## src/rtl/key_conditioner.sv

```systemverilog
// Push-button conditioner: per-key 2-FF synchroniser, integrating debouncer,
// press/release pulse generation and optional hold-to-repeat pulse train.
module key_conditioner #(
  parameter int                N_KEYS         = 9,
  parameter int                ACTIVE_HIGH    = 1,
  parameter int                DEBOUNCE_TICKS = 200,
  parameter int                REPEAT_DELAY   = 5000,
  parameter int                REPEAT_PERIOD  = 1000,
  parameter logic [N_KEYS-1:0] REPEAT_MASK    = 9'b000111111
) (
  input  logic              CP,
  input  logic              CR,
  input  logic [N_KEYS-1:0] KEY_IN,
  output logic [N_KEYS-1:0] KEY_LEVEL,
  output logic [N_KEYS-1:0] KEY_PULSE,
  output logic [N_KEYS-1:0] KEY_RELEASE
);

  localparam int CNT_W  = $clog2(DEBOUNCE_TICKS);
  localparam int RC_MAX = (REPEAT_DELAY > REPEAT_PERIOD) ? REPEAT_DELAY : REPEAT_PERIOD;
  localparam int RC_W   = $clog2(RC_MAX + 1);

  localparam logic [CNT_W-1:0] CNT_LAST  = CNT_W'(DEBOUNCE_TICKS - 1);
  localparam logic [RC_W-1:0]  RC_DELAY  = RC_W'(REPEAT_DELAY);
  localparam logic [RC_W-1:0]  RC_PERIOD = RC_W'(REPEAT_PERIOD);
  localparam logic [RC_W-1:0]  RC_ONE    = RC_W'(1);

  typedef enum logic [1:0] {IDLE, HOLD, DELAY, REPEAT} state_t;

  // Normalise so that a pressed key is always 1 from here on.
  logic [N_KEYS-1:0] key_norm;
  assign key_norm = (ACTIVE_HIGH != 0) ? KEY_IN : ~KEY_IN;

  genvar gi;
  generate
    for (gi = 0; gi < N_KEYS; gi++) begin : g_key
      logic             s1_reg;
      logic             s2_reg;
      logic             lvl_reg;
      logic             pulse_reg;
      logic             release_reg;
      logic [CNT_W-1:0] cnt_reg;
      logic [RC_W-1:0]  rc_reg;
      state_t           state_reg;
      logic             flip;
      logic             rise;
      logic             fall;

      // The debounced level changes on the edge where the disagreement has
      // lasted long enough; pulses are registered on that same edge.
      assign flip = (s2_reg != lvl_reg) && (cnt_reg == CNT_LAST);
      assign rise = flip && s2_reg;
      assign fall = flip && !s2_reg;

      always_ff @(posedge CP or negedge CR) begin
        if (!CR) begin
          s1_reg      <= 1'b0;
          s2_reg      <= 1'b0;
          lvl_reg     <= 1'b0;
          cnt_reg     <= '0;
          pulse_reg   <= 1'b0;
          release_reg <= 1'b0;
          rc_reg      <= '0;
          state_reg   <= IDLE;
        end else begin
          s1_reg <= key_norm[gi];
          s2_reg <= s1_reg;

          if (s2_reg == lvl_reg) begin
            cnt_reg <= '0;
          end else if (cnt_reg == CNT_LAST) begin
            lvl_reg <= s2_reg;
            cnt_reg <= '0;
          end else begin
            cnt_reg <= cnt_reg + 1'b1;
          end

          pulse_reg   <= 1'b0;
          release_reg <= fall;

          // A release overrides any repeat pulse due on the same edge.
          if (fall) begin
            state_reg <= IDLE;
            rc_reg    <= '0;
          end else begin
            case (state_reg)
              IDLE: begin
                if (rise) begin
                  pulse_reg <= 1'b1;
                  rc_reg    <= RC_ONE;
                  state_reg <= REPEAT_MASK[gi] ? DELAY : HOLD;
                end
              end
              HOLD: begin
                state_reg <= HOLD;
              end
              DELAY: begin
                if (rc_reg == RC_DELAY) begin
                  pulse_reg <= 1'b1;
                  rc_reg    <= RC_ONE;
                  state_reg <= REPEAT;
                end else begin
                  rc_reg <= rc_reg + 1'b1;
                end
              end
              REPEAT: begin
                if (rc_reg == RC_PERIOD) begin
                  pulse_reg <= 1'b1;
                  rc_reg    <= RC_ONE;
                end else begin
                  rc_reg <= rc_reg + 1'b1;
                end
              end
              default: begin
                state_reg <= IDLE;
                rc_reg    <= '0;
              end
            endcase
          end
        end
      end

      assign KEY_LEVEL[gi]   = lvl_reg;
      assign KEY_PULSE[gi]   = pulse_reg;
      assign KEY_RELEASE[gi] = release_reg;
    end
  endgenerate

endmodule

```

## config.mk

```make
export PLATFORM = ihp-sg13g2
export DESIGN_NAME = key_conditioner
export DESIGN_NICKNAME = d
export VERILOG_FILES = /design/src/rtl/key_conditioner.sv
export SDC_FILE = /design/constraint.sdc
export NUM_CORES = 1
export LEC_CHECK = 0
export BUFFER_PORTS_ARGS = -buffer_cell sg13g2_buf_2
export CORE_MARGIN = 24
export CORE_UTILIZATION = 55
export CTS_BUF_LIST = sg13g2_buf_2 sg13g2_buf_4 sg13g2_buf_8
export CTS_CLUSTER_DIAMETER = 100
export DETAILED_ROUTE_END_ITERATION = 6
export GPL_TIMING_DRIVEN = 0
export PLACE_DENSITY_LB_ADDON = 0.25
export SETUP_SLACK_MARGIN = 0.4
export SYNTH_ARGS = -nofsm -noshare
export SYNTH_HDL_FRONTEND = slang
export SYNTH_SLANG_ARGS = --single-unit
```

## constraint.sdc

```tcl
create_clock -name CP -period 1.7 [get_ports CP]
set_input_delay 0.34 -clock CP [delete_from_list [all_inputs] [get_ports CP]]
set_output_delay 0.34 -clock CP [all_outputs]
set_load 0.02 [all_outputs]
```

==> results of run 1 <==
## synth_stat cells
master / number
a21o_1: 47
a21oi_1: 98
a21oi_2: 10
a221oi_1: 26
a22oi_1: 15
and2_1: 31
and3_1: 16
and3_2: 1
and4_1: 16
buf_1: 88
buf_2: 41
buf_4: 7
buf_8: 3
dfrbpq_1: 252
inv_1: 79
inv_2: 2
mux2_1: 30
nand2_1: 89
nand2b_1: 32
nand3_1: 89
nand3b_1: 8
nand4_1: 48
nor2_1: 110
nor2_2: 1
nor2b_1: 25
nor2b_2: 3
nor3_1: 45
nor4_1: 23
nor4_2: 10
o21ai_1: 125
or2_1: 22
or3_1: 25
or4_1: 8
xnor2_1: 39
xor2_1: 34
## path summary, 6_finish.rpt
check,start,endpoint,slack [ns],depth (start not counted)
max reg2reg,g_key[0].cnt_reg[0]$_DFF_PN0_,g_key[0].rc_reg[12]$_DFFE_PN0P_,0.41,8
max in group asynchronous,CR,g_key[7].cnt_reg[5]$_DFF_PN0_,0.50,5
min in group asynchronous,CR,g_key[1].cnt_reg[4]$_DFF_PN0_,0.67,3
min,KEY_IN[6],g_key[6].s1_reg$_DFF_PN0_,0.15,1
max,g_key[0].cnt_reg[0]$_DFF_PN0_,g_key[0].rc_reg[12]$_DFFE_PN0P_,0.41,8
min reg2reg,g_key[4].s1_reg$_DFF_PN0_,g_key[4].s2_reg$_DFF_PN0_,0.19,0
## cells by family (layout without fill, tap and decap cells)
| kind of cell | Yosys count | count (layout) | share of synthesized area (%) |
|---|---|---|---|
| simple gates | 602 | 602 | 23.1 |
| mux | 30 | 30 | 2.22 |
| buf+inv | 220 | 446 | 6.63 |
| flops | 252 | 252 | 50.3 |
| xor+xnor | 73 | 73 | 4.31 |
| compound gates | 321 | 321 | 13.5 |
## per-layer routing
layer / GRT usage [%] / up-vias / part of all wire [%]
Metal1: - / 5851 / -
Metal2: 18.2 / 4985 / 57
Metal3: 10.7 / 178 / 41
Metal4: 0 / 0 / 2.0
Metal5: 0 / - / 0
## worst max-delay path: stages (launching register included)
cell and delay, ns:
dfrbpq_2 0.18, and3_2 0.14, buf_8 0.07, nand4_1 0.09, buf_4 0.10, a221oi_1 0.17
buf_4 0.14, nand4_1 0.09, a221oi_1 0.15
## final cells by class
class	instances	area, sq um	share of cell area (%)
clock inverters	1	10.9	0.0393
flip-flops and latches	252	12400	44.7
repair buffers	184	1720	6.21
plain buffers	139	1370	4.94
multi-input cells	1026	10800	39.0
clock buffers	41	967	3.49
inverters	81	450	1.62
## power by group through the flow
stage | sequential (mW) | clock (mW) | combinational [mW]
after CTS | 8.11 | 3.29 | 0.218
after detailed placement | 8.19 | 0 | 0.209
final | 8.12 | 3.23 | 0.223
after global routing | 8.12 | 3.51 | 0.249
after floorplan | 8.19 | 0 | 0.0851
after global placement | 8.26 | 0 | 0.178
## what timing repair did
action                     CTS  global route
setup buffers               29            48
setup endpoints to repair  138           128
resized for setup           55           101
hold buffers                 0             0
pin swaps                   22            49
## stage by stage
step                power (mW)  cells  setup slack, ns
CTS                       11.6   1676            0.377
detailed placement        8.40   1605          -0.0218
finish                    11.6   1724            0.410
global route              11.9   1724            0.296
global placement          8.43   1535            -1.94
floorplan                 8.28   1498            0.403
==> results.ini, run 1 <==
[run_status]
status = finished, final reports clean

[route]
drc = 0
route.metal3.wl_mm = 15.6
dr.pass1.iters = 4
routedWlPerCell_microns = 22.0
wl_metal4_microns = 755
routed_wl_mm = 38.0
drtIter0Drc = 628
vias = 11014
detail-route-antenna-nets = 0
wl_metal2_mm = 21.6
viasPerCell = 6.39

[power]
p_per_area_mw_per_mm2 = 418
p_comb_share_pct = 1.9
p_int_mw = 9.95
clkPwrFrac_pct = 27.9
irDropWorstVdd_v = 0.00904
sequentialPowerShare_pct = 70.2
swShare_pct = 14.0
switchingPower_mw = 1.62
p_leak_nw = 1160

[finish]
syn2layout_area_growth_pct = 12.8
antenna_cells = 0
fin_area_sq_mm = 0.0277
drive_gt1_share_pct = 16.2
finalNetCount = 1736
fin_util_pct = 63.1
final_common_cell = dfrbpq_1
largest_register_ffs = 117
layout.cells.most_common_list = dfrbpq_1, buf_1, o21ai_1
fillers = 2239

[yosys]
synth.top_cell.area_share_pct = 50.3
synth_cells = 1498
yosysWarnings = 1
synth_area_leaders = dfrbpq_1, o21ai_1, a21oi_1, nand3_1, nor2_1
synth_top_cell_by_area = dfrbpq_1
yosysSeqAreaShare_pct = 50.3
syn-cell-area_sq_mm = 0.0246
syn_area_per_cell_sq_um = 16.4
ys_types = 35
synth-seq-cells = 252
synth_nets = 1509

[critical_path]
arrival_ns = 1.42
crit_type = flop to flop
startpoint_type = flop
required_ns = 1.83
path_max_fanout = 4
end_kind = flop

[timing]
fmax_ghz = 0.775
drv_slew = 0
tightest_slew_ns = 0.348
timing.final.crit_share_pct = 75.9
period_needed_ns = 1.29
tns_ns = 0
holdWs_ns = 0.147
fin_skew_ns = 0.00515
finalHoldViolCount = 0
setup_violations = 0
rsz0062_at_grt = yes
max-slew-margin-rel_pct = 86.1
drv_fanout = 0

[cts]
cts_buffer_depth = 3
h-tree-depth = 3
clkLatencyLatePin_ns = 0.28
cts_buffers = 41
numClockSinks = 252
cts_root_buffer = buf_8
clk_pin_slew_worst_paths_ns = 0.03
cts_tree = built

[place]
portBuffers = 37
routabilityCongestion = 0.460
place_area_sq_mm = 0.0254
dp_hpwl_mm = 26.6

[global_route]
antenna_found_initial = 0
grt_pass1_wl_mm = 61.6
grt_max_degree = 9
track_usage_pct = 7.04
grt-ovfl-total = 0
grt_pass1_vias = 10781

[floorplan]
n_tap_cell = 0
die_y_microns = 259
die_w_microns = 259
design.core.area_sq_mm = 0.0439
ioPinCount = 38
die_area_sq_mm = 0.0673
initial_core_util_pct = 55.9
rows = 55

[run]
maxCapViolCount = 0

[min_path]
hold_class = input port to flop

Note: power is estimated with default switching activity, not from simulation.
==> inputs of run 2 (changes only) <==
==> constraint.sdc (replaced) <==
create_clock -name CP -period 1.2 [get_ports CP]
set_input_delay 0.24 -clock CP [delete_from_list [all_inputs] [get_ports CP]]
set_output_delay 0.24 -clock CP [all_outputs]
set_load 0.02 [all_outputs]
==> run 2 against run 1 <==
Net effect: the run now ends with setup timing unresolved; worst setup slack worse by 0.54 ns; non-clock buffer count grew 224; clock power up 44%; highest routed layer unchanged; first-iteration DRC count rose by 39%; largest power group unchanged; maximum frequency decreased by 2.8%; final cell count is 13% higher; total power up 44%; register-to-register slack worse by 0.54 ns.
==> results.ini, run 2 (synthesis gave the netlist of run 1 again) <==
[critical_path]
slowest_delay_ns = 0.19
required_ns = 1.34
end_kind = flop
cp_slowest_cell = dfrbpq_2
startpoint_type = flop
path_max_fanout = 3
crit_type = flop to flop
critPathBufInv = 4
arrival_ns = 1.47
crit_chain = and3_2 -> buf_8 -> nand4_1 -> buf_4 -> a221oi_1 -> buf_4 -> buf_8 -> nand4_1 -> a221oi_1
crit_family = buffers and inverters

[cts]
cts_root_buffer = buf_8
cts_buffer_depth = 3
clk_pin_slew_worst_paths_ns = 0.03
numClockSinks = 252
ctsHoldBuffers = 0
cts_buffers = 41
h-tree-depth = 3
cts_tree = built
clkLatencyLatePin_ns = 0.28

[timing]
fmax_ghz = 0.754
drv_fanout = 0
holdWs_ns = 0.0439
setup_violations = 61
rsz0062_at_grt = yes
tightest_slew_ns = 0.360
drv_slew = 0
fin_ws_ns = -0.127
period_needed_ns = 1.33
max-slew-margin-rel_pct = 85.6
fin_skew_ns = 0.0101
finalHoldViolCount = 0
timing.final.crit_share_pct = 111

[route]
vias = 12428
detail-route-antenna-nets = 0
routed_wl_mm = 46.5
routedWlPerCell_microns = 23.9
dr.pass1.iters = 5
viasPerCell = 6.38
drtIter0Drc = 872
drc = 0

[global_route]
metal2_usage_pct = 22.1
grt_pass1_wl_mm = 72.1
grt_max_degree = 9
grt-ovfl-total = 0
antenna_found_initial = 0
grt_pass1_vias = 11965
track_usage_pct = 8.29
busiest_layer = Metal2
metal3_usage_pct = 12.0
grt_use_metal4_pct = 0.158

[min_path]
hold_class = input port to flop

[finish]
final_common_cell = buf_1
fin_util_pct = 75.0
antenna_cells = 0
fin_area_sq_mm = 0.0329
fillers = 1686
layout.cells.most_common_list = buf_1, buf_8, dfrbpq_1
finalNetCount = 1960
syn2layout_area_growth_pct = 34.0
largest_register_ffs = 117
drive_gt1_share_pct = 32.0
fin_cells = 1948

[power]
irDropWorstVdd_v = 0.00978
p_leak_nw = 1010
p_per_area_mw_per_mm2 = 505
p_total_mw = 16.6

[place]
portBuffers = 37
dp_hpwl_mm = 27.2
place_area_sq_mm = 0.0261
routabilityCongestion = 0.477
placedCellCount = 1605

[floorplan]
die_area_sq_mm = 0.0673
die_w_microns = 259
ioPinCount = 38
initial_core_util_pct = 55.9
n_tap_cell = 0
design.core.area_sq_mm = 0.0439
rows = 55
die_y_microns = 259

[run_status]
violations = setup timing
status = finished with violations

[run]
maxCapViolCount = 0

==> run 2: changes by cell type in the layout (fill, tap and decap cells not counted), moves of 21 or more <==
cell      delta
a21oi_1     -36
dfrbpq_1    -41
a21oi_2     +36
buf_1       +31
nand2_1     -21
nand2_2     +21
buf_2       +38
buf_8      +124
dfrbpq_2    +41
==> run 2: worst reg2reg max path, delay by kind of cell, from the launching register on <==
kind	cells	stage delay (ns)
AND/OR/NAND/NOR	3	0.34
flip-flops	1	0.19
buffers and inverters	4	0.39
AO/OA/AOI/OAI	2	0.29
==> run 2: per-stage QoR <==
stage / worst slack, ns / TNS [ns]
final: -0.127 / -2.42
after global routing: -0.163 / -8.99
after CTS: -0.141 / -1.07
after detailed placement: -0.512 / -52.94
after global placement: -2.41 / -573.12
after floorplan: -0.0112 / -0.0164
==> run 2: layer usage <==
| metal | wire, microns | vias to the layer above | part of all wire (%) |
|---|---|---|---|
| Metal5 | 0 | - | 0 |
| Metal4 | 1830 | 0 | 3.9 |
| Metal3 | 18200 | 393 | 39 |
| Metal2 | 26500 | 5715 | 57 |
| Metal1 | - | 6320 | - |
==> run 2: final timing paths <==
| check | slack (ns) | to | cells after the start | start |
|---|---|---|---|---|
| min in group asynchronous | 0.39 | g_key[7].lvl_reg$_DFFE_PN0P_ | 3 | CR |
| max in group asynchronous | 0.42 | g_key[2].cnt_reg[2]$_DFF_PN0_ | 6 | CR |
| worst max register to register | -0.13 | g_key[0].rc_reg[12]$_DFFE_PN0P_ | 9 | g_key[0].cnt_reg[2]$_DFF_PN0_ |
| worst max-delay path | -0.13 | g_key[0].rc_reg[12]$_DFFE_PN0P_ | 9 | g_key[0].cnt_reg[2]$_DFF_PN0_ |
| worst min-delay path | 0.04 | g_key[7].s1_reg$_DFF_PN0_ | 1 | KEY_IN[7] |
| worst min register to register | 0.19 | g_key[6].s2_reg$_DFF_PN0_ | 0 | g_key[6].s1_reg$_DFF_PN0_ |
==> run 2: power by group <==
part           internal [mW]  switching (mW)
Sequential              11.5          0.0429
Combinational          0.223           0.254
Clock                   2.53            2.11
Total                   14.2            2.40
==> run 2: layout make-up <==
| type | count | area (sq um) | area share (%) |
|---|---|---|---|
| Sequential cell | 252 | 12500 | 37.9 |
| Multi-Input combinational cell | 1026 | 11400 | 34.6 |
| Timing Repair Buffer | 408 | 5680 | 17.3 |
| Buffer | 139 | 1940 | 5.89 |
| Clock buffer | 41 | 967 | 2.94 |
| Inverter | 81 | 472 | 1.43 |
| Clock inverter | 1 | 10.9 | 0.0331 |
==> run 2: timing repair <==
item | 4_1_cts | 5_1_grt
gates cloned | 0 | 0
setup buffers | 217 | 84
setup endpoints to repair | 459 | 311
gates resized for setup | 298 | 211
pin swaps | 190 | 157
==> inputs of run 3 (changes only) <==
--- a/config.mk
+++ b/config.mk
@@ -6,9 +6,11 @@
 export NUM_CORES = 1
 export LEC_CHECK = 0
 export BUFFER_PORTS_ARGS = -buffer_cell sg13g2_buf_2
-export CORE_MARGIN = 24
-export CORE_UTILIZATION = 55
-export CTS_BUF_LIST = sg13g2_buf_2 sg13g2_buf_4 sg13g2_buf_8
+export CELL_PAD_IN_SITES_DETAIL_PLACEMENT = 1
+export CELL_PAD_IN_SITES_GLOBAL_PLACEMENT = 1
+export CORE_MARGIN = 25
+export CORE_UTILIZATION = 50
+export CTS_BUF_LIST = sg13g2_buf_16
 export CTS_CLUSTER_DIAMETER = 100
 export DETAILED_ROUTE_END_ITERATION = 6
 export GPL_TIMING_DRIVEN = 0
==> run 3 against run 2 <==
Net effect: the run still ends with setup timing unresolved; design area increased by 3.9%; non-clock buffer count increased by 54; die area increased by 9.7%; critical path type unchanged; largest power group unchanged.
==> results.ini, run 3 (synthesis gave the netlist of run 1 again) <==
[run_status]
status = finished with violations
violations = setup timing

[critical_path]
slowest_delay_ns = 0.18
required_ns = 1.32
crit_chain = and3_2 -> buf_8 -> nand4_1 -> buf_4 -> a221oi_1 -> buf_4 -> buf_8 -> buf_2 -> nand3_1 -> a21oi_1
end_kind = flop
r2r_end = g_key[0].rc_reg[9]$_DFFE_PN0P_
startpoint_type = flop
arrival_ns = 1.57
cp_slowest_cell = dfrbpq_2
reg2reg_depth = 10
path_max_fanout = 4
reg2reg_from = g_key[0].cnt_reg[0]$_DFF_PN0_
rrSetupSlack_ns = -0.25
crit_type = flop to flop

[floorplan]
initial_core_util_pct = 50.7
ioPinCount = 38
rows = 58
design.core.area_sq_mm = 0.0484
die_y_microns = 272
n_tap_cell = 0
die_w_microns = 272
die_area_sq_mm = 0.0738

[power]
irDropWorstVdd_v = 0.0135
p_leak_nw = 986
p_total_mw = 19.8
p_per_area_mw_per_mm2 = 579

[timing]
timing.final.crit_share_pct = 121
fin_skew_ns = 0.00900
finalHoldViolCount = 0
rsz0062_at_grt = yes
tightest_slew_ns = 0.350
setup_violations = 133
drv_fanout = 0
period_needed_ns = 1.45
drv_slew = 0
holdWs_ns = 0.0708
fin_ws_ns = -0.254
max-slew-margin-rel_pct = 86.0
fmax_ghz = 0.688

[route]
detail-route-antenna-nets = 0
dr.pass1.iters = 5
vias = 13884
drc = 0
routedWlPerCell_microns = 33.8
viasPerCell = 6.94
routed_wl_mm = 67.6
drtIter0Drc = 1065

[cts]
cts_buffer_depth = 3
clk_pin_slew_worst_paths_ns = 0.02
cts_buffers = 41
clkLatencyLatePin_ns = 0.26
cts_root_buffer = buf_16
cts_tree = built
numClockSinks = 252
h-tree-depth = 3

[global_route]
grt_pass1_vias = 12885
grt_pass1_wl_mm = 86.3
antenna_found_initial = 0
grt-ovfl-total = 0
grt_max_degree = 9
track_usage_pct = 9.45

[finish]
drive_gt1_share_pct = 32.8
antenna_cells = 0
finalNetCount = 2014
largest_register_ffs = 117
syn2layout_area_growth_pct = 39.2
layout.cells.most_common_list = buf_1, dfrbpq_1, buf_2
final_common_cell = buf_1

[run]
maxCapViolCount = 0

[place]
portBuffers = 37
routabilityCongestion = 0.478
dp_hpwl_mm = 31.5

[min_path]
min_to = g_key[5].s1_reg$_DFF_PN0_
holdCritStartpoint = KEY_IN[5]
hold_class = input port to flop
whs_path_depth = 1

run 3: repair_timing:
action | in CTS | in global routing
cloned | 0 | 0
gates resized for setup | 320 | 225
setup endpoints to repair | 488 | 339
endpoints found under the hold margin | 0 | 0
pin swaps | 189 | 138
hold buffers | 0 | 0
setup buffers | 233 | 119
run 3: stage by stage:
stage          utilization [%]  instance area [sq um]  setup TNS [ns]  worst slack [ns]  cells
5_1_grt                   70.6                  34200          -22.30            -0.324   2002
3_5_place_dp              54.0                  26100          -57.47            -0.474   1608
2_1_floorplan                -                  25300         -0.0164           -0.0112   1498
4_1_cts                   65.6                  31800           -1.58            -0.173   1883
6_report                  70.6                  34200          -13.01            -0.254   2002
3_3_place_gp              52.9                  25600         -591.10             -2.43   1535
run 3: how the worst max path moves through the flow:
stage	start	to	slack, ns	cells past startpoint
after floorplan	g_key[5].rc_reg[1]$_DFFE_PN0P_	g_key[5].rc_reg[12]$_DFFE_PN0P_	-0.01	8
after global placement	CR	g_key[4].rc_reg[10]$_DFFE_PN0P_	-2.43	1
after detailed placement	CR	g_key[4].rc_reg[5]$_DFFE_PN0P_	-0.47	6
after CTS	g_key[0].cnt_reg[0]$_DFF_PN0_	g_key[0].rc_reg[12]$_DFFE_PN0P_	-0.17	9
after global routing	g_key[0].cnt_reg[6]$_DFF_PN0_	g_key[0].rc_reg[9]$_DFFE_PN0P_	-0.32	9
final	g_key[0].cnt_reg[0]$_DFF_PN0_	g_key[0].rc_reg[9]$_DFFE_PN0P_	-0.25	10
run 3: area by class of cell:
cell class                      count  area, sq um
Clock buffer                       41         1860
Sequential cell                   252        12500
Inverter                           81          475
Multi-Input combinational cell   1026        11400
Buffer                            139         1940
Timing Repair Buffer              462         6000
Fill cell                        2818        14200
Clock inverter                      1         10.9
run 3: worst max-delay path, delay by kind of cell (launching register included):
| kind | cells | cell delay [ns] |
|---|---|---|
| buf+inv | 5 | 0.50 |
| simple gates | 3 | 0.36 |
| compound gates | 2 | 0.28 |
| flops | 1 | 0.18 |
run 3: routing by layer:
metal,track usage (%),part of all wire [%],routed length (microns)
Metal2,26.4,59,40000
Metal3,12.8,36,24300
Metal4,0.0940,4.9,3330
Metal5,0,0,0
run 3: report_power, final:
group / switching, mW / internal (mW) / total, mW
combinational: 0.311 / 0.251 / 0.562
sequential: 0.0494 / 11.5 / 11.5
clock: 2.70 / 4.99 / 7.69
total: 3.06 / 16.7 / 19.8
